This run uses the IHP SG13G2 PDK with a modified .lib file. The gates' delay, capacitance and power values were changed, so the results differ from those of the original IHP SG13G2. The other PDK files (.lef, .gds, wire RC) are unchanged.

<file path="config.mk">
export PLATFORM = ihp-sg13g2
export DESIGN_NAME = pipeline_ctrl
export DESIGN_NICKNAME = d
export VERILOG_FILES = /design/src/rtl/pipeline_ctrl.sv
export SDC_FILE = /design/constraint.sdc
export NUM_CORES = 1
export LEC_CHECK = 0
export BUFFER_PORTS_ARGS = -buffer_cell sg13g2_buf_2
export CAP_MARGIN = 20
export CORE_ASPECT_RATIO = 1.25
export CORE_UTILIZATION = 35
export CTS_BUF_LIST = sg13g2_buf_8
export CTS_CLUSTER_SIZE = 4
export DETAILED_ROUTE_END_ITERATION = 8
export LIB_FILES = /design/modified/sg13g2_stdcell_typ_1p20V_25C.lib
export PLACE_DENSITY = 0.61
export SETUP_SLACK_MARGIN = 0.3
export SLEW_MARGIN = 20
export SYNTH_ARGS = -nofsm -noshare
export SYNTH_HDL_FRONTEND = slang
export SYNTH_SLANG_ARGS = --single-unit
</file>
<file path="constraint.sdc">
create_clock -name clk -period 1.9 [get_ports clk]
set_input_delay 0.19 -clock clk [delete_from_list [all_inputs] [get_ports clk]]
set_output_delay 0.19 -clock clk [all_outputs]
set_load 0.005 [all_outputs]
</file>
<file path="src/rtl/pipeline_ctrl.sv">
// Hazard and stall controller for a five-stage pipeline: start-up flush sequence,
// memory-wait freeze, branch/jump flushes, load-use stalls and two saturating counters.
module pipeline_ctrl (
  input  logic        clk,
  input  logic        reset,
  input  logic [4:0]  id_rs,
  input  logic [4:0]  id_rt,
  input  logic        id_uses_rs,
  input  logic        id_uses_rt,
  input  logic        ex_mem_read,
  input  logic [4:0]  ex_rt,
  input  logic        ex_branch_taken,
  input  logic        id_jump,
  input  logic        mem_busy,
  input  logic        clear_counters,
  output logic        pc_enable,
  output logic        ifid_enable,
  output logic        ifid_flush,
  output logic        idex_flush,
  output logic        pipe_freeze,
  output logic [1:0]  state_out,
  output logic [15:0] stall_cycles,
  output logic [15:0] flush_count
);

  typedef enum logic [1:0] {
    ST_INIT = 2'd0,
    ST_RUN  = 2'd1,
    ST_WAIT = 2'd2
  } state_t;

  state_t     state;
  logic [1:0] init_cnt;
  logic       load_use;
  logic       stall_now;
  logic       flush_now;

  // Register 0 is hardwired to zero, so a load targeting it never creates a hazard.
  assign load_use = ex_mem_read && (ex_rt != 5'd0) &&
                    ((id_uses_rs && (id_rs == ex_rt)) || (id_uses_rt && (id_rt == ex_rt)));

  assign state_out = state;

  // Priority outside INIT: memory wait, branch flush, load-use stall, jump flush, run.
  // WAIT with mem_busy low already behaves like RUN for this cycle.
  always_comb begin
    pc_enable   = 1'b0;
    ifid_enable = 1'b1;
    ifid_flush  = 1'b1;
    idex_flush  = 1'b1;
    pipe_freeze = 1'b0;
    stall_now   = 1'b0;
    flush_now   = 1'b0;
    if (state != ST_INIT) begin
      if (mem_busy) begin
        ifid_enable = 1'b0;
        ifid_flush  = 1'b0;
        idex_flush  = 1'b0;
        pipe_freeze = 1'b1;
        stall_now   = 1'b1;
      end else if (ex_branch_taken) begin
        pc_enable = 1'b1;
        flush_now = 1'b1;
      end else if (load_use) begin
        ifid_enable = 1'b0;
        ifid_flush  = 1'b0;
        stall_now   = 1'b1;
      end else if (id_jump) begin
        pc_enable  = 1'b1;
        idex_flush = 1'b0;
        flush_now  = 1'b1;
      end else begin
        pc_enable  = 1'b1;
        ifid_flush = 1'b0;
        idex_flush = 1'b0;
      end
    end
  end

  always_ff @(posedge clk or posedge reset) begin
    if (reset) begin
      state    <= ST_INIT;
      init_cnt <= 2'd0;
    end else begin
      case (state)
        ST_INIT: begin
          if (init_cnt == 2'd1) begin
            state    <= ST_RUN;
            init_cnt <= 2'd0;
          end else begin
            init_cnt <= init_cnt + 2'd1;
          end
        end
        ST_RUN, ST_WAIT: state <= mem_busy ? ST_WAIT : ST_RUN;
        default:         state <= ST_INIT;
      endcase
    end
  end

  // stall_now/flush_now are never set in INIT, so start-up cycles are not counted.
  always_ff @(posedge clk or posedge reset) begin
    if (reset) begin
      stall_cycles <= 16'd0;
      flush_count  <= 16'd0;
    end else if (clear_counters) begin
      stall_cycles <= 16'd0;
      flush_count  <= 16'd0;
    end else begin
      if (stall_now && (stall_cycles != 16'hFFFF)) stall_cycles <= stall_cycles + 16'd1;
      if (flush_now && (flush_count != 16'hFFFF))  flush_count  <= flush_count + 16'd1;
    end
  end

endmodule
</file>
<file path="ihp-sg13g2_excerpts/config.mk">
# Excerpt of ihp-sg13g2/config.mk
# The design's config.mk overrides what is set with ?=.
export DONT_USE_CELLS += \
sg13g2_lgcp_1 \
sg13g2_sighold \
sg13g2_slgcp_1 \
sg13g2_dfrbp_2
export IO_PLACER_V ?= Metal2
export IO_PLACER_H ?= Metal3
export MIN_ROUTING_LAYER    ?= Metal2
export MAX_ROUTING_LAYER    ?= Metal5
</file>
<file path="ihp-sg13g2_excerpts/tech.lef">
# Excerpt of ihp-sg13g2/lef/sg13g2_tech.lef
LAYER Metal1
  TYPE ROUTING ;
  DIRECTION HORIZONTAL ;
  PITCH 0.42 ;
  WIDTH 0.16 ;
END Metal1
LAYER Metal2
  TYPE ROUTING ;
  DIRECTION VERTICAL ;
  PITCH 0.48 ;
  WIDTH 0.20 ;
END Metal2
LAYER Metal3
  TYPE ROUTING ;
  DIRECTION HORIZONTAL ;
  PITCH 0.42 ;
  WIDTH 0.20 ;
END Metal3
LAYER Metal4
  TYPE ROUTING ;
  DIRECTION VERTICAL ;
  PITCH 0.48 ;
  WIDTH 0.20 ;
END Metal4
LAYER Metal5
  TYPE ROUTING ;
  DIRECTION HORIZONTAL ;
  PITCH 0.42 ;
  WIDTH 0.20 ;
END Metal5
# Excerpt of ihp-sg13g2/lef/sg13g2_stdcell.lef
SITE CoreSite
  CLASS CORE ;
  SIZE 0.48 BY 3.78 ;
END CoreSite
</file>
<file path="ihp-sg13g2_excerpts/setRC.tcl">
# Excerpt of ihp-sg13g2/setRC.tcl
# kohm/um and pF/um, for estimates until the routed wires are extracted.
set_layer_rc -layer Metal2 -resistance 2.53519E-03 -capacitance 1.69121E-04
set_layer_rc -layer Metal3 -resistance 1.54329E-03 -capacitance 1.82832E-04
set_layer_rc -layer Metal4 -resistance 6.31424E-04 -capacitance 1.66454E-04
set_layer_rc -layer Metal5 -resistance 6.84051E-04 -capacitance 8.57431E-05
set_wire_rc -signal -resistance 2.07259E-03 -capacitance 1.73072E-04
set_wire_rc -clock -resistance 2.48603E-03 -capacitance 1.44812E-04
</file>
<file path="ihp-sg13g2_excerpts/modified/cells.lib">
/* Modified .lib (not the original IHP SG13G2 values) */
/* Excerpt of the modified library that the flow read. Cells: for some kinds of gate, the type with
   the most instances after synthesis of the first run. Some cells of the worst setup path after
   synthesis of the first run are included. Some of that path's arcs have their delay table, with
   only the index points near the path's slews and loads. Of an arc's conditions, only those that
   set its delay on the path are kept. The other tables are samples, cut to their first index
   points. Everything else is left out. */
/* /design/modified/sg13g2_stdcell_typ_1p20V_25C.lib (modified) */
library (sg13g2_stdcell_typ_1p20V_25C) {
  delay_model : table_lookup;
  capacitive_load_unit (1,pf);
  leakage_power_unit : "1pW";
  time_unit : "1ns";
  voltage_unit : "1V";
  nom_voltage : 1.2;
  power_lut_template (POWER_7x7ds1) {
    variable_1 : input_transition_time;
    variable_2 : total_output_net_capacitance;
  }
  lu_table_template (TIMING_DELAY_7x7ds1) {
    variable_1 : input_net_transition;
    variable_2 : total_output_net_capacitance;
  }
  power_lut_template (passive_POWER_7x1ds1) {
    variable_1 : input_transition_time;
  }
  cell (sg13g2_a21oi_1) {
    area : 9.072;
    cell_leakage_power : 68.6862;
    pin (Y) {
      direction : "output";
      function : "!((A1*A2)+B1)";
      internal_power () {
        related_pin : "B1";
        rise_power (POWER_7x7ds1) {
          index_1 ("0.0186, 0.0966, 0.174");
          index_2 ("0.001, 0.0234, 0.039");
          values ( \
            "0.00180792, 0.00216864, 0.00213536", \
            "0.00176, 0.00196801, 0.00200673", \
            "0.00188415, 0.00190629, 0.00195426" \
          );
        }
      }
    }
    pin (A1) {
      direction : "input";
      capacitance : 0.00235086;
    }
    pin (A2) {
      direction : "input";
      capacitance : 0.0023786;
    }
    pin (B1) {
      direction : "input";
      capacitance : 0.00224507;
    }
  }
  cell (sg13g2_a22oi_1) {
    area : 10.8486;
    pin (Y) {
      direction : "output";
      function : "!((A1*A2)+(B1*B2))";
      timing () {
        related_pin : "A1";
        timing_sense : negative_unate;
        timing_type : combinational;
        when : "(A2 * B1)";
        cell_fall (TIMING_DELAY_7x7ds1) {
          index_1 ("0.0966, 0.174");
          index_2 ("0.001, 0.0234, 0.039");
          values ( \
            "0.0798905, 0.190794, 0.258621", \
            "0.10129, 0.230075, 0.301316" \
          );
        }
      }
    }
    pin (A1) {
      direction : "input";
      capacitance : 0.00242082;
    }
    pin (A2) {
      direction : "input";
      capacitance : 0.00241464;
    }
    pin (B1) {
      direction : "input";
      capacitance : 0.00236954;
    }
    pin (B2) {
      direction : "input";
      capacitance : 0.002352;
    }
  }
  cell (sg13g2_and4_1) {
    area : 14.5152;
    cell_leakage_power : 138.237;
    pin (X) {
      direction : "output";
      function : "(A*B*C*D)";
      timing () {
        related_pin : "A";
        timing_sense : positive_unate;
        timing_type : combinational;
        cell_rise (TIMING_DELAY_7x7ds1) {
          index_1 ("0.0186, 0.0966");
          index_2 ("0.001, 0.0234, 0.039");
          values ( \
            "0.125161, 0.216315, 0.26644", \
            "0.158246, 0.250154, 0.30019" \
          );
        }
      }
    }
    pin (A) {
      direction : "input";
      capacitance : 0.00168254;
    }
    pin (B) {
      direction : "input";
      capacitance : 0.00177201;
    }
    pin (C) {
      direction : "input";
      capacitance : 0.00176874;
    }
    pin (D) {
      direction : "input";
      capacitance : 0.0017744;
    }
  }
  cell (sg13g2_buf_1) {
    area : 7.2576;
    cell_leakage_power : 98.1821;
    pin (X) {
      direction : "output";
      function : "A";
    }
    pin (A) {
      direction : "input";
      capacitance : 0.00237656;
    }
  }
  cell (sg13g2_buf_4) {
    area : 14.5152;
    pin (X) {
      direction : "output";
      function : "A";
      timing () {
        related_pin : "A";
        timing_sense : positive_unate;
        timing_type : combinational;
        cell_fall (TIMING_DELAY_7x7ds1) {
          index_1 ("0.0186, 0.0966, 0.174");
          index_2 ("0.001, 0.0936, 0.156");
          values ( \
            "0.0892958, 0.181104, 0.231744", \
            "0.142778, 0.236029, 0.286894", \
            "0.178071, 0.274304, 0.325123" \
          );
        }
      }
    }
    pin (A) {
      direction : "input";
      capacitance : 0.00388726;
    }
  }
  cell (sg13g2_dfrbpq_1) {
    area : 48.9888;
    cell_leakage_power : 418.623;
    pin (Q) {
      direction : "output";
      function : "IQ";
      timing () {
        related_pin : "CLK";
        timing_sense : non_unate;
        timing_type : rising_edge;
        cell_rise (TIMING_DELAY_7x7ds1) {
          index_1 ("0.0186, 0.0966, 0.174");
          index_2 ("0.001, 0.0234");
          values ( \
            "0.154749, 0.21934", \
            "0.191944, 0.257105", \
            "0.217356, 0.282398" \
          );
        }
      }
    }
    pin (CLK) {
      direction : "input";
      capacitance : 0.00202187;
      internal_power () {
        rise_power (passive_POWER_7x1ds1) {
          index_1 ("0.0186, 0.0966, 0.174");
          values ( \
            "0.0123724, 0.0119398, 0.0119693" \
          );
        }
      }
    }
    pin (D) {
      direction : "input";
      capacitance : 0.00103632;
    }
    pin (RESET_B) {
      direction : "input";
      capacitance : 0.00371326;
    }
    ff (IQ,IQN) {
      clear : "RESET_B'";
      clocked_on : "CLK";
      next_state : "D";
    }
  }
  cell (sg13g2_inv_1) {
    area : 5.4432;
    cell_leakage_power : 48.5125;
    pin (Y) {
      direction : "output";
      function : "!(A)";
      timing () {
        related_pin : "A";
        timing_sense : negative_unate;
        timing_type : combinational;
        cell_rise (TIMING_DELAY_7x7ds1) {
          index_1 ("0.0186, 0.0966");
          index_2 ("0.001, 0.0234, 0.039");
          values ( \
            "0.0308471, 0.127345, 0.192206", \
            "0.0597501, 0.191068, 0.258513" \
          );
        }
      }
    }
    pin (A) {
      direction : "input";
      capacitance : 0.00286745;
    }
  }
  cell (sg13g2_mux2_1) {
    area : 18.144;
    cell_leakage_power : 236.485;
    pin (X) {
      direction : "output";
      function : "(!S*A0)+(S*A1)";
      timing () {
        related_pin : "A0";
        timing_sense : positive_unate;
        timing_type : combinational;
        cell_rise (TIMING_DELAY_7x7ds1) {
          index_1 ("0.0186, 0.0966, 0.174");
          index_2 ("0.001, 0.0234, 0.039");
          values ( \
            "0.0964255, 0.182619, 0.236797", \
            "0.13977, 0.226369, 0.280665", \
            "0.169266, 0.256955, 0.311426" \
          );
        }
      }
      internal_power () {
        related_pin : "S";
        rise_power (POWER_7x7ds1) {
          index_1 ("0.0186, 0.0966, 0.174");
          index_2 ("0.001, 0.0234, 0.039");
          values ( \
            "0.00726142, 0.0075659, 0.0075879", \
            "0.00718834, 0.00747738, 0.0075241", \
            "0.00716338, 0.00739578, 0.00744506" \
          );
        }
      }
    }
    pin (A0) {
      direction : "input";
      capacitance : 0.00239127;
    }
    pin (A1) {
      direction : "input";
      capacitance : 0.00248076;
    }
    pin (S) {
      direction : "input";
      capacitance : 0.00434327;
    }
  }
  cell (sg13g2_nand3_1) {
    area : 9.072;
    cell_leakage_power : 47.0798;
    pin (Y) {
      direction : "output";
      function : "!(A*B*C)";
      timing () {
        related_pin : "A";
        timing_sense : negative_unate;
        timing_type : combinational;
        cell_rise (TIMING_DELAY_7x7ds1) {
          index_1 ("0.0186, 0.0966, 0.174");
          index_2 ("0.001, 0.0234, 0.039");
          values ( \
            "0.0230567, 0.0804485, 0.119363", \
            "0.0443648, 0.119131, 0.159297", \
            "0.0549383, 0.149871, 0.194665" \
          );
        }
      }
    }
    pin (A) {
      direction : "input";
      capacitance : 0.00239021;
    }
    pin (B) {
      direction : "input";
      capacitance : 0.00249788;
    }
    pin (C) {
      direction : "input";
      capacitance : 0.00247271;
    }
  }
  cell (sg13g2_nor2_1) {
    area : 7.2576;
    cell_leakage_power : 54.7295;
    pin (Y) {
      direction : "output";
      function : "!(A+B)";
    }
    pin (A) {
      direction : "input";
      capacitance : 0.0022197;
    }
    pin (B) {
      direction : "input";
      capacitance : 0.00213091;
    }
  }
  cell (sg13g2_nor4_2) {
    area : 21.7728;
    pin (Y) {
      direction : "output";
      function : "!(A+B+C+D)";
      timing () {
        related_pin : "A";
        timing_sense : negative_unate;
        timing_type : combinational;
        cell_rise (TIMING_DELAY_7x7ds1) {
          index_1 ("0.0186, 0.0966, 0.174");
          index_2 ("0.001, 0.0468");
          values ( \
            "0.175702, 0.61006", \
            "0.215923, 0.65115", \
            "0.242236, 0.682013" \
          );
        }
      }
    }
    pin (A) {
      direction : "input";
      capacitance : 0.00420398;
    }
    pin (B) {
      direction : "input";
      capacitance : 0.00417353;
    }
    pin (C) {
      direction : "input";
      capacitance : 0.0041406;
    }
    pin (D) {
      direction : "input";
      capacitance : 0.0040398;
    }
  }
  cell (sg13g2_o21ai_1) {
    area : 9.072;
    cell_leakage_power : 75.984;
    pin (Y) {
      direction : "output";
      function : "!((A1+A2)*B1)";
      timing () {
        related_pin : "A1";
        timing_sense : negative_unate;
        timing_type : combinational;
        cell_rise (TIMING_DELAY_7x7ds1) {
          index_1 ("0.0186, 0.0966");
          index_2 ("0.0234, 0.039, 0.0648");
          values ( \
            "0.248226, 0.367392, 0.5639", \
            "0.284196, 0.403676, 0.600461" \
          );
        }
      }
    }
    pin (A1) {
      direction : "input";
      capacitance : 0.00333783;
    }
    pin (A2) {
      direction : "input";
      capacitance : 0.00330719;
    }
    pin (B1) {
      direction : "input";
      capacitance : 0.00317753;
    }
  }
  cell (sg13g2_or3_1) {
    area : 12.7008;
    cell_leakage_power : 60.9615;
    pin (X) {
      direction : "output";
      function : "(A+B+C)";
      timing () {
        related_pin : "A";
        timing_sense : positive_unate;
        timing_type : combinational;
        cell_rise (TIMING_DELAY_7x7ds1) {
          index_1 ("0.0186, 0.0966");
          index_2 ("0.001, 0.0234, 0.039");
          values ( \
            "0.0845689, 0.173178, 0.230438", \
            "0.138129, 0.227255, 0.284463" \
          );
        }
      }
    }
    pin (A) {
      direction : "input";
      capacitance : 0.00267206;
    }
    pin (B) {
      direction : "input";
      capacitance : 0.00260346;
    }
    pin (C) {
      direction : "input";
      capacitance : 0.00247517;
    }
  }
  cell (sg13g2_xor2_1) {
    area : 14.5152;
    cell_leakage_power : 158.943;
    pin (X) {
      direction : "output";
      function : "(A^B)";
      timing () {
        related_pin : "A";
        timing_sense : positive_unate;
        timing_type : combinational;
        when : "!B";
        cell_fall (TIMING_DELAY_7x7ds1) {
          index_1 ("0.0186, 0.0966");
          index_2 ("0.001, 0.0234, 0.039");
          values ( \
            "0.121843, 0.207374, 0.2566", \
            "0.162049, 0.248989, 0.298459" \
          );
        }
      }
    }
    pin (A) {
      direction : "input";
      capacitance : 0.00396424;
    }
    pin (B) {
      direction : "input";
      capacitance : 0.00354357;
    }
  }
}
</file>
The following results are with the modified .lib, not the original.
* Word-level counts from Yosys, hierarchy flattened
Cells that the tools add are included.
** Storage, ports and cells
- Word-level logic and storage cells :: 56
- Output and inout port bits :: 39
- Flip-flop bits (word level) :: 36
** Cells by class
- Reduce and logical (&&, ||, !) cells :: 13
- Eq/ne operators :: 8
- Muxes and demuxes :: 28
- $add $sub $neg :: 3
** Operators with widths (number)
- 16-bit 2-to-1 mux :: 4
- 16-bit by 1-bit adder with 16-bit output (second input constant) :: 2
- 16-bit != test (second input constant) :: 2
- 1-bit 2-to-1 mux :: 20
- 5-bit == test :: 2
- 1-bit logical AND :: 6
- 2-bit 2-to-1 mux :: 3
- 2-bit nonzero test :: 3
- 5-bit nonzero test :: 1
- 2-bit by 1-bit == test with 1-bit output (second input constant) :: 2
- 2-bit one-hot mux with 2 select lines :: 1
- 2-bit by 1-bit adder with 2-bit output (second input constant) :: 1
- 2-bit == test (second input constant) :: 1
- 2-bit zero test :: 1
- 2-bit != test (second input constant) :: 1
- 2-bit OR reduction :: 1
- 1-bit logical OR :: 1

* Longest topological paths before layout
Gate-level depths: netlist of the first run.
- Depth in word-level cells :: 11
- Mapped depth :: 8

* Worst setup path before layout of the first run
No wires, ideal clock.
- Path type :: in2reg
- Start point :: input port ex_rt[0]
- End point :: register stall_cycles[8]
- Setup slack :: 332 ps
- Arrival time :: 1439 ps
- Path buffers :: 2
- Library setup time :: 129 ps
- Stages :: 8
- Data required time :: 1771 ps
- Cell sequence :: xor2_1 -> nor4_2 -> a22oi_1 -> buf_4 -> o21ai_1 -> buf_8 -> a21o_2 -> a21oi_2
** Between the ends
- Word-level cells in the longest chain between the ends :: 10
- Elaborated cells on any way between the ends :: 14
** Ends and longest elaborated chain
- start: declaration :: line 11 : input logic [4:0] ex_rt,
- 5-bit == test :: line 40 : ((id_uses_rs && (id_rs == ex_rt)) || (id_uses_rt && (id_rt == ex_rt)));
- 1-bit logical AND :: line 40
- 1-bit logical OR :: line 40
- 1-bit logical AND * :: line 39 : assign load_use = ex_mem_read && (ex_rt != 5'd0) &&
- 1-bit 2-to-1 mux * :: line 64 : end else if (load_use) begin
- 1-bit 2-to-1 mux * :: line 61 : end else if (ex_branch_taken) begin
- 1-bit 2-to-1 mux * :: line 55 : if (mem_busy) begin
- 1-bit 2-to-1 mux * :: line 54 : if (state != ST_INIT) begin
- 1-bit logical AND * :: line 109 : if (stall_now && (stall_cycles != 16'hFFFF)) stall_cycles <= stall_cycles + 16'd1;
- 2-bit nonzero test (no source line) *
- end signal: assignment :: line 109
- end: declaration :: line 22 : output logic [15:0] stall_cycles,
Mark *: on every way between the ends. The rest lies on a longest branch, timed or not.
A chain may end at the register's enable or synchronous reset.

* Worst setup path in the final report of the first run
- Start point :: register stall_cycles[4]
- End point :: register stall_cycles[0]
** Between the ends
- Word-level cells in the longest chain between the ends :: 3
** Ends and longest elaborated chain (line)
- 16-bit != test :: 109
- 1-bit logical AND :: 109
- 2-bit nonzero test (no source line)
Every way passes these cells.

* The excerpt's cells in the synthesized netlist of the first run
** Instances and area
- dfrbpq_1 :: number 36, area of all instances 1763.6 µm²
- nor2_1 :: number 18, area of all instances 130.6 µm²
- inv_1 :: number 18, area of all instances 98.0 µm²
- a21oi_1 :: number 17, area of all instances 154.2 µm²
- o21ai_1 :: number 17, area of all instances 154.2 µm²
- nand3_1 :: number 13, area of all instances 117.9 µm²
- mux2_1 :: number 9, area of all instances 163.3 µm²
- and4_1 :: number 8, area of all instances 116.1 µm²
- xor2_1 :: number 8, area of all instances 116.1 µm²
- or3_1 :: number 8, area of all instances 101.6 µm²
- buf_1 :: number 6, area of all instances 43.5 µm²
- nor4_2 :: number 2, area of all instances 43.5 µm²
- buf_4 :: number 1, area of all instances 14.5 µm²
- a22oi_1 :: number 1, area of all instances 10.8 µm²
- other types (17) :: number 83, area of all instances 912.6 µm²
- all cells :: number 245, area of all instances 3940.8 µm²

* Slew, load and delay along the worst setup path after synthesis of the first run
No wires, ideal clock.
** Launch
- Path type :: in2reg
- Arrival at the input port :: 0.1900 ns
** Arcs
- xor2_1 :: arc A->X, edges fall->fall, slew at the input 0.0000 ns, load capacitance 0.0042 pF, cell delay 0.1246 ns, output arrival 0.3146 ns
- nor4_2 :: arc A->Y, edges fall->rise, slew at the input 0.0607 ns, load capacitance 0.0024 pF, cell delay 0.2107 ns, output arrival 0.5253 ns
- a22oi_1 :: arc A1->Y, edges rise->fall, slew at the input 0.1367 ns, load capacitance 0.0037 pF, cell delay 0.1056 ns, output arrival 0.6309 ns
- buf_4 :: arc A->X, edges fall->fall, slew at the input 0.0716 ns, load capacitance 0.0181 pF, cell delay 0.1428 ns, output arrival 0.7737 ns
- o21ai_1 :: arc A1->Y, edges fall->rise, slew at the input 0.0436 ns, load capacitance 0.0254 pF, cell delay 0.2755 ns, output arrival 1.0491 ns
- buf_8 :: arc A->X, edges rise->rise, slew at the input 0.3125 ns, load capacitance 0.0242 pF, cell delay 0.2287 ns, output arrival 1.2779 ns
- a21o_2 :: arc A2->X, edges rise->rise, slew at the input 0.0559 ns, load capacitance 0.0045 pF, cell delay 0.1179 ns, output arrival 1.3958 ns
- a21oi_2 :: arc A1->Y, edges rise->fall, slew at the input 0.0326 ns, load capacitance 0.0010 pF, cell delay 0.0432 ns, output arrival 1.4390 ns
** End of the path
- Arrival time :: 1.4390 ns
- Data required time :: 1.7707 ns
- Setup slack :: 0.3317 ns

The following results are with the modified .lib, not the original.
==> reports/summary.txt, run 1 <==
status -> complete, no violations
crit-path cells -> nand4_1 -> nor4_2 -> or4_1 -> o21ai_1 -> buf_2 -> xnor2_1 -> nor2_1
CTS Buffer Depth -> 2
Min-Delay Startpoint -> mem_busy
Final ANT Viol Nets -> 0
Mapped Cells -> 245
initial core utilization -> 35.6%
Avg Cell Area, Syn -> 16.1 um^2
CP endpoint kind -> register
Cell Rows -> 31
final setup TNS -> 0 ns
pins over their fanout limit -> 0
number of port buffers -> 62
clock skew -> 0.00240 ns
Syn Std Cell Area -> 3940 um^2
Clock Latency Late Sink -> 0.26 ns
clock-pin slew on the worst setup and hold paths -> 0.04 ns
CTS tree -> built
Core ar. -> 11100 um^2
share of cells above drive strength 1 -> 31.4%
CTS H-tree lvls -> 3
Nets -> 388
actual slew at the worst max-slew pin -> 0.288 ns
worst-path maximum fanout -> 8
RSZ-0062 raised after global routing -> yes
Post-route DRC -> 0
Area Overhead vs Synth -> 33.7%
fin. max-slew vios -> 0
Syn Nets -> 269
DIE AREA -> 20000 um^2
Fin. Hold Viols -> 0
die height -> 154 um
routed len/inst -> 23.1 um
Critical Path Max Stage Delay -> 0.32 ns
FF+latch count, synth -> 36
pin count of the biggest net entering global routing -> 9
first-pass GRT wire length -> 13.5 mm
HP Class -> in -> reg
Die Width -> 130 um
FMAX -> 622 MHz
gp weighted congestion -> 0.550
dpl hpwl -> 6.32 mm
Distinct cells, synth -> 31
Slew HR -> 88.5%
Max-Cap Viols -> 0
worst reg2reg setup slack -> 0.29 ns
worst-path cell with the longest stage delay -> nor4_2
Min-Delay Endpoint -> state_out[0]
Num Clock Sinks -> 36
Ys Warns -> 1
Top Ports -> 63
Seq/Total Area, Yosys -> 44.8%
CP Data Required Time -> 2.04 ns
TritonRoute pass-1 iters -> 4
vias in the first global route -> 2157
Tot Pwr -> 2.10 mW
fin area -> 5270 um^2
peak supply drop -> 3.47 mV
worst r2r dst -> stall_cycles[0]
diode count -> 0
CP arrival -> 1.74 ns
Final period util -> 84.6%
Final setup viols -> 0
Startpoint Class -> register
cts hold-fix bufs -> 0
total number of vias -> 2102
placed cell areas -> 4600 um^2
worst hold path depth -> 3
reg2reg start -> stall_cycles[4]
GRT Resource Usage Total -> 5.95%
Worst R2R Path Depth -> 7
Pleak -> 387 nW
final WL -> 8.46 mm
initial antenna violation count -> 0
Vias per Instance -> 5.74
PwrDens -> 399 nW/um^2
Worst Setup Path Type -> reg -> reg
total gr overflow -> 0
crit path time final -> 1.61 ns
Well Taps -> 0
number of buffers created by CTS -> 9
Root Buffer -> buf_8
initial DRC count -> 144
cells by family (layout without fill, tap and decap cells):
logic type | after synthesis | after routing | synth area share (%)
simple gates | 110 | 110 | 27.9
mux | 9 | 9 | 4.14
xor+xnor | 15 | 15 | 5.52
compound gates | 48 | 48 | 12.9
flops | 36 | 36 | 44.8
buf+inv | 27 | 148 | 4.79
sequential cells by signal, indices dropped and copies added (netlist names):
| register | count |
|---|---|
| flush_count | 16 |
| stall_cycles | 16 |
| init_cnt | 2 |
| state_out | 2 |
how the worst max path moves through the flow:
stage                               start         endpoint  slack (ns)
after floorplan                  ex_rt[0]  stall_cycles[8]        0.33
after global routing      stall_cycles[4]  stall_cycles[0]        0.11
after global placement           ex_rt[0]  stall_cycles[0]      -0.004
final                     stall_cycles[4]  stall_cycles[0]        0.29
after detailed placement         ex_rt[3]  stall_cycles[0]       -0.04
after CTS                 stall_cycles[5]  stall_cycles[0]        0.27
worst max-delay path: cells and delay by family, from the launching register on:
family | cells | cell delay (ns)
compound gates | 1 | 0.14
buf+inv | 1 | 0.24
flops | 1 | 0.19
xor+xnor | 1 | 0.15
simple gates | 4 | 0.76
Yosys cell counts:
cell type,n,area (um^2)
dfrbpq_1,36,1760
or2_1,5,45.4
or4_1,3,43.5
nor4_1,4,43.5
a22oi_1,1,10.8
a21oi_2,5,72.6
nand2b_1,4,36.3
buf_2,1,9.07
and2_1,5,45.4
nor3_1,5,45.4
nand4_1,11,120
xnor2_1,7,102
a221oi_1,3,43.5
nor2_1,18,131
nor2b_1,12,109
and3_1,2,25.4
nor2_2,1,10.9
inv_1,18,98.0
nand3_1,13,118
xor2_1,8,116
buf_1,6,43.5
nand2_1,9,65.3
buf_8,1,23.6
or3_1,8,102
buf_4,1,14.5
and4_1,8,116
nor4_2,2,43.5
a21oi_1,17,154
o21ai_1,17,154
a21o_2,5,72.6
mux2_1,9,163
per-layer routing:
metal   GRT usage, %  vias up  routed length (um)
Metal5             0        -                   0
Metal4             0        0                 124
Metal3          8.82       27                3670
Metal2          15.9      936                4670
Metal1             -     1139                   -
report_power, final:
| part | internal (mW) | switching [mW] |
|---|---|---|
| sequential | 1.23 | 0.0316 |
| combinational | 0.173 | 0.166 |
| clock | 0.312 | 0.186 |
what timing repair did:
| action | 4_1_cts | 5_1_grt |
|---|---|---|
| pin swaps | 16 | 24 |
| gates resized for setup | 14 | 22 |
| endpoints found under the setup margin | 14 | 33 |
| setup buffers | 16 | 15 |
stage by stage:
step | hold WS (ns) | util, % | setup WS, ns | std cells
2_1_floorplan | 0.254 | - | 0.332 | 245
3_3_place_gp | 0.273 | 41.6 | -0.00440 | 322
3_5_place_dp | 0.280 | 41.6 | -0.0379 | 322
4_1_cts | 0.259 | 45.6 | 0.267 | 351
5_1_grt | 0.280 | 47.6 | 0.111 | 366
6_report | 0.259 | 47.6 | 0.292 | 366
layout make-up:
| class | instances | area [um^2] |
|---|---|---|
| Multi-Input combinational cell | 182 | 2050 |
| Fill cell | 676 | 5810 |
| Clock buffer | 9 | 212 |
| Sequential cell | 36 | 1780 |
| Clock inverter | 4 | 21.8 |
| Inverter | 18 | 99.8 |
| Timing Repair Buffer | 117 | 1100 |
cell usage in the layout, fill, tap and decap left out, types with 4 or more instances in the layout:
cell	netlist	routed
a21o_2	5	5
a21oi_1	17	14
a21oi_2	5	8
and2_1	5	5
and4_1	8	7
buf_1	6	47
buf_2	1	63
buf_8	1	15
dfrbpq_1	36	25
dfrbpq_2	0	11
inv_1	18	21
mux2_1	9	9
nand2_1	9	8
nand2b_1	4	4
nand3_1	13	13
nand4_1	11	11
nor2_1	18	16
nor2b_1	12	12
nor4_2	2	4
o21ai_1	17	17
or2_1	5	5
or3_1	8	8
xnor2_1	7	7
xor2_1	8	8
(Power assumes the default switching activity.)
==> inputs of run 2 (changes only) <==
clock period = 1.7 ns   (was 1.9 ns; I/O delays follow)
The following results are with the modified .lib, not the original.
==> run 2 against run 1 <==
Against the previous run: wire length is 5.2% higher; register-to-register slack worse by 0.14 ns; first-iteration DRC count fell by 31%; sequential share of layout area decreased by 1.5 points; utilization up 2.0 points; combinational power is 34% higher; hold slack got worse by 0.16 ns; critical path type is now in -> out; highest routed layer unchanged.
==> reports/summary.txt, run 2 (synthesis gave the netlist of run 1 again) <==
gp weighted congestion -> 0.543
total gr overflow -> 0
RSZ-0062 raised after global routing -> yes
CTS tree -> built
Final setup viols -> 0
Final ANT Viol Nets -> 0
most frequent cells in the layout -> 64 x buf_2, 51 x buf_1, 29 x dfrbpq_1
HP Class -> in -> reg
CTS H-tree lvls -> 3
pre-CTS WS -> -0.190 ns
Critical Path Max Stage Delay -> 0.23 ns
Post-route DRC -> 0
TritonRoute pass-1 iters -> 5
actual slew at the worst max-slew pin -> 0.289 ns
placed cell areas -> 4710 um^2
Area Overhead vs Synth -> 39.5%
pin count of the biggest net entering global routing -> 9
CP endpoint kind -> output pin
most common cell after layout, fill and taps aside -> buf_2
Die Width -> 130 um
Cell Rows -> 31
worst-path cell with the longest stage delay -> nor4_2
Top Ports -> 63
crit path time final -> 1.57 ns
Pleak -> 375 nW
CP Data Required Time -> 1.53 ns
worst-path maximum fanout -> 6
biggest regs -> flush_count x16, stall_cycles x16
Worst Setup Path Type -> in -> out
Root Buffer -> buf_8
die height -> 154 um
clock skew -> 0.00397 ns
Core ar. -> 11100 um^2
number of port buffers -> 62
number of buffers created by CTS -> 9
Startpoint Class -> input port
PwrDens -> 443 nW/um^2
diode count -> 0
FMAX -> 636 MHz
Slew HR -> 88.5%
GRT Resource Usage Total -> 6.35%
pins over their fanout limit -> 0
initial DRC count -> 99
total number of vias -> 2133
Final WS setup -> 0.127 ns
CTS Buffer Depth -> 2
fin. max-slew vios -> 0
Final period util -> 92.6%
cell mode on critical path -> buf_2
status -> complete, no violations
peak supply drop -> 5.29 mV
dpl hpwl -> 6.59 mm
CP arrival -> 1.40 ns
final WL -> 8.90 mm
# fillers -> 658
Largest delay share family, worst path -> simple AND/OR/NAND/NOR gates
crit-path cells -> buf_2 -> xor2_1 -> nor4_2 -> a22oi_1 -> or2_1 -> a21oi_2 -> o21ai_1 -> buf_2
worst path buffer plus inverter count -> 2
Clock Latency Late Sink -> 0.27 ns
first-pass GRT wire length -> 14.2 mm
Nets -> 396
Num Clock Sinks -> 36
vias in the first global route -> 2198
clock-pin slew on the worst setup and hold paths -> 0.04 ns
fin area -> 5500 um^2
share of cells above drive strength 1 -> 34.0%
initial antenna violation count -> 0
routed len/inst -> 23.8 um
Vias per Instance -> 5.70
final setup TNS -> 0 ns
initial core utilization -> 35.6%
DIE AREA -> 20000 um^2
Max-Cap Viols -> 0
Fin. Hold Viols -> 0
Well Taps -> 0
[run 2: worst register-to-register path: stages (launching register included)]
cell and delay, ns:
dfrbpq_1 0.18, nand4_1 0.16, nor4_2 0.31, or4_1 0.18
o21ai_1 0.13, buf_2 0.23, nand3_1 0.06, mux2_1 0.19
[run 2: final timing paths]
path	from	endpoint	slack, ns	cells past startpoint
setup / recovery	id_rs[3]	ifid_flush	0.13	8
hold / removal	clear_counters	flush_count[2]	0.10	2
setup reg to reg	stall_cycles[12]	stall_cycles[6]	0.15	7
hold reg to reg	init_cnt[0]	init_cnt[1]	0.28	1
max in group asynchronous	reset	state_out[1]	0.95	3
min in group asynchronous	reset	stall_cycles[1]	0.35	2
[run 2: cell type report]
type,instances,area (um^2),area share (%)
repair buffers,125,1260,22.8
clock inverters,4,21.8,0.396
multi-input cells,182,2130,38.8
flip-flops and latches,36,1780,32.3
inverters,18,99.8,1.82
clock buffers,9,212,3.86
[run 2: per-layer routing]
| layer | wire length, um | track usage (%) | vias up | share of wire, % |
|---|---|---|---|---|
| Metal4 | 127 | 0 | 0 | 1.4 |
| Metal1 | - | - | 1160 | - |
| Metal5 | 0 | 0 | - | 0 |
| Metal3 | 3610 | 8.89 | 19 | 41 |
| Metal2 | 5160 | 17.8 | 954 | 58 |
[run 2: where the power goes]
| group | internal (mW) | switching, mW | total [mW] |
|---|---|---|---|
| Clock | 0.349 | 0.227 | 0.577 |
| Sequential | 1.38 | 0.0284 | 1.41 |
| Combinational | 0.241 | 0.213 | 0.455 |
[run 2: per-stage QoR]
step / hold slack (ns) / power, mW / cells / util, %
final: 0.102 / 2.44 / 374 / 49.6
after global routing: 0.0900 / 2.54 / 374 / 49.6
after CTS: 0.0876 / 2.42 / 371 / 48.0
after detailed placement: 0.280 / 1.76 / 336 / 42.5
after global placement: 0.276 / 1.76 / 336 / 42.5
after floorplan: 0.254 / 1.61 / 245 / -
[run 2: repair_timing]
action / CTS / global route
setup buffers: 22 / 3
pin swaps: 24 / 16
gates resized for setup: 23 / 22
endpoints found under the setup margin: 34 / 36
hold buffers: 0 / 0
==> inputs of run 3 (changes only) <==
--- a/config.mk
+++ b/config.mk
@@ -6,5 +6,4 @@
 export NUM_CORES = 1
 export LEC_CHECK = 0
-export BUFFER_PORTS_ARGS = -buffer_cell sg13g2_buf_2
 export CAP_MARGIN = 20
 export CORE_ASPECT_RATIO = 1.25
@@ -13,6 +12,7 @@
 export CTS_CLUSTER_SIZE = 4
 export DETAILED_ROUTE_END_ITERATION = 8
+export DONT_BUFFER_PORTS = 1
 export LIB_FILES = /design/modified/sg13g2_stdcell_typ_1p20V_25C.lib
-export PLACE_DENSITY = 0.61
+export PLACE_DENSITY = 0.54
 export SETUP_SLACK_MARGIN = 0.3
 export SLEW_MARGIN = 20
==> constraint.sdc (replaced) <==
create_clock -name clk -period 1.7 [get_ports clk]
set_input_delay 0.085 -clock clk [delete_from_list [all_inputs] [get_ports clk]]
set_output_delay 0.085 -clock clk [all_outputs]
set_load 0.005 [all_outputs]
The following results are with the modified .lib, not the original.
==> run 3 against run 2 <==
Against the previous run: the flow now finishes with violations (hold timing); worst setup slack gained 0.0041 ns; via count down 5.2%; hold slack worse by 0.23 ns; count of clock-buffer cells in the layout unchanged; critical endpoint is now stall_cycles[9].
==> reports/summary.txt, run 3 (synthesis gave the netlist of run 1 again) <==
clock skew -> 0.00540 ns
dpl hpwl -> 6.19 mm
biggest regs -> flush_count x16, stall_cycles x16
Final period util -> 92.3%
Worst Setup Path Type -> reg -> reg
Top Ports -> 63
Cell Rows -> 31
gp weighted congestion -> 0.551
TritonRoute pass-1 iters -> 4
Well Taps -> 0
status -> finished with violations
Die Width -> 130 um
worst hold path depth -> 1
crit path time final -> 1.57 ns
CP Data Required Time -> 1.85 ns
fin. max-slew vios -> 0
placed cell count -> 273
Max-Cap Viols -> 0
HP Class -> in -> reg
Post-route DRC -> 0
final setup TNS -> 0 ns
initial core utilization -> 35.6%
FMAX -> 637 MHz
diode count -> 0
Final WS setup -> 0.131 ns
pin count of the biggest net entering global routing -> 44
CP Depth -> 7
routed len/inst -> 27.2 um
Area Overhead vs Synth -> 21.3%
Root Buffer -> buf_8
CP arrival -> 1.72 ns
first-pass GRT wire length -> 13.4 mm
Core ar. -> 11100 um^2
final WL -> 8.66 mm
crit-path cells -> nand4_1 -> nor4_2 -> or4_1 -> o21ai_1 -> buf_2 -> nand3_1 -> mux2_1
number of buffers created by CTS -> 9
Largest delay share family, worst path -> simple AND/OR/NAND/NOR gates
die height -> 154 um
initial DRC count -> 143
pins over their fanout limit -> 0
DIE AREA -> 20000 um^2
most common cell after layout, fill and taps aside -> buf_1
Clock Latency Late Sink -> 0.26 ns
Tot Pwr -> 2.35 mW
Worst R2R Path Depth -> 7
Final setup viols -> 0
Critical Path Max Stage Delay -> 0.32 ns
Slew HR -> 82.8%
peak supply drop -> 3.33 mV
Pleak -> 413 nW
Fin. Hold Viols -> 22
Non-Filler Instances -> 318
initial antenna violation count -> 0
RSZ-0062 raised after global routing -> yes
PwrDens -> 491 nW/um^2
Num Clock Sinks -> 36
pre-CTS WS -> 0.0439 ns
Final ANT Viol Nets -> 0
CTS tree -> built
GRT Resource Usage Total -> 6.12%
Nets -> 340
failing checks -> hold timing
clock-pin slew on the worst setup and hold paths -> 0.04 ns
worst-path maximum fanout -> 7
# fillers -> 686
worst path buffer plus inverter count -> 1
CTS H-tree lvls -> 3
total gr overflow -> 0
worst hold slack -> -0.128 ns
worst-path cell with the longest stage delay -> nor4_2
share of cells above drive strength 1 -> 17.9%
CTS Buffer Depth -> 2
number of port buffers -> 0
CP endpoint kind -> register
Startpoint Class -> register
Vias per Instance -> 6.36
vias in the first global route -> 1976
total number of vias -> 2023
cts hold-fix bufs -> 3
actual slew at the worst max-slew pin -> 0.431 ns
most frequent cells in the layout -> 60 x buf_1, 25 x dfrbpq_1, 21 x inv_1
-- run 3: changes by cell type in the layout (fill, tap and decap cells not counted) --
cell,previous run,this run
buf_16,4,0
dfrbpq_2,7,11
nor2_1,14,17
nor2_2,5,2
buf_4,2,1
a21oi_2,14,11
buf_2,64,4
buf_1,51,60
dlygate4sd3_1,0,3
buf_8,13,10
a21oi_1,8,11
dfrbpq_1,29,25
-- run 3: final timing paths --
| check | start | to | slack, ns |
|---|---|---|---|
| worst min-delay path | clear_counters | stall_cycles[2] | -0.13 |
| worst max register to register | stall_cycles[7] | stall_cycles[9] | 0.13 |
| worst min register to register | init_cnt[0] | init_cnt[1] | 0.28 |
| max in group asynchronous | reset | flush_count[7] | 1.19 |
| worst max-delay path | stall_cycles[7] | stall_cycles[9] | 0.13 |
| min in group asynchronous | reset | stall_cycles[2] | 0.35 |
-- run 3: worst reg2reg max path: stages (launching register included) --
cell	delay, ns
dfrbpq_2	0.19
nand4_1	0.15
nor4_2	0.32
or4_1	0.20
o21ai_1	0.13
buf_2	0.22
nand3_1	0.06
mux2_1	0.19
-- run 3: final cells by class --
type	instances	area (um^2)	share of cell area (%)
repair buffers	69	559	11.7
clock buffers	9	212	4.44
inverters	18	99.8	2.09
clock inverters	4	21.8	0.456
flip-flops and latches	36	1780	37.3
multi-input cells	182	2100	44.0
-- run 3: metrics by stage --
step                instance area, um^2  utilization [%]
finish                             4780             43.1
global route                       4780             43.1
CTS                                4620             41.7
detailed placement                 4150             37.4
global placement                   4150             37.4
floorplan                          3950                -
-- run 3: power breakdown --
group | switching [mW] | internal [mW]
clock | 0.219 | 0.349
sequential | 0.0231 | 1.38
combinational | 0.209 | 0.172
-- run 3: per-layer routing --
layer   routed length (um)  up-vias  share of wire, %  track usage, %
Metal1                   -     1046                 -               -
Metal2                4760      934                55            16.4
Metal3                3700       43                43            9.00
Metal4                 199        0               2.3           0.119
Metal5                   0        -                 0               0
-- run 3: repair_timing --
item,CTS,global route
resized for setup,12,21
gates cloned,0,0
setup buffers,20,9
hold endpoints to repair,23,22
pin swaps,10,25
setup endpoints to repair,26,35
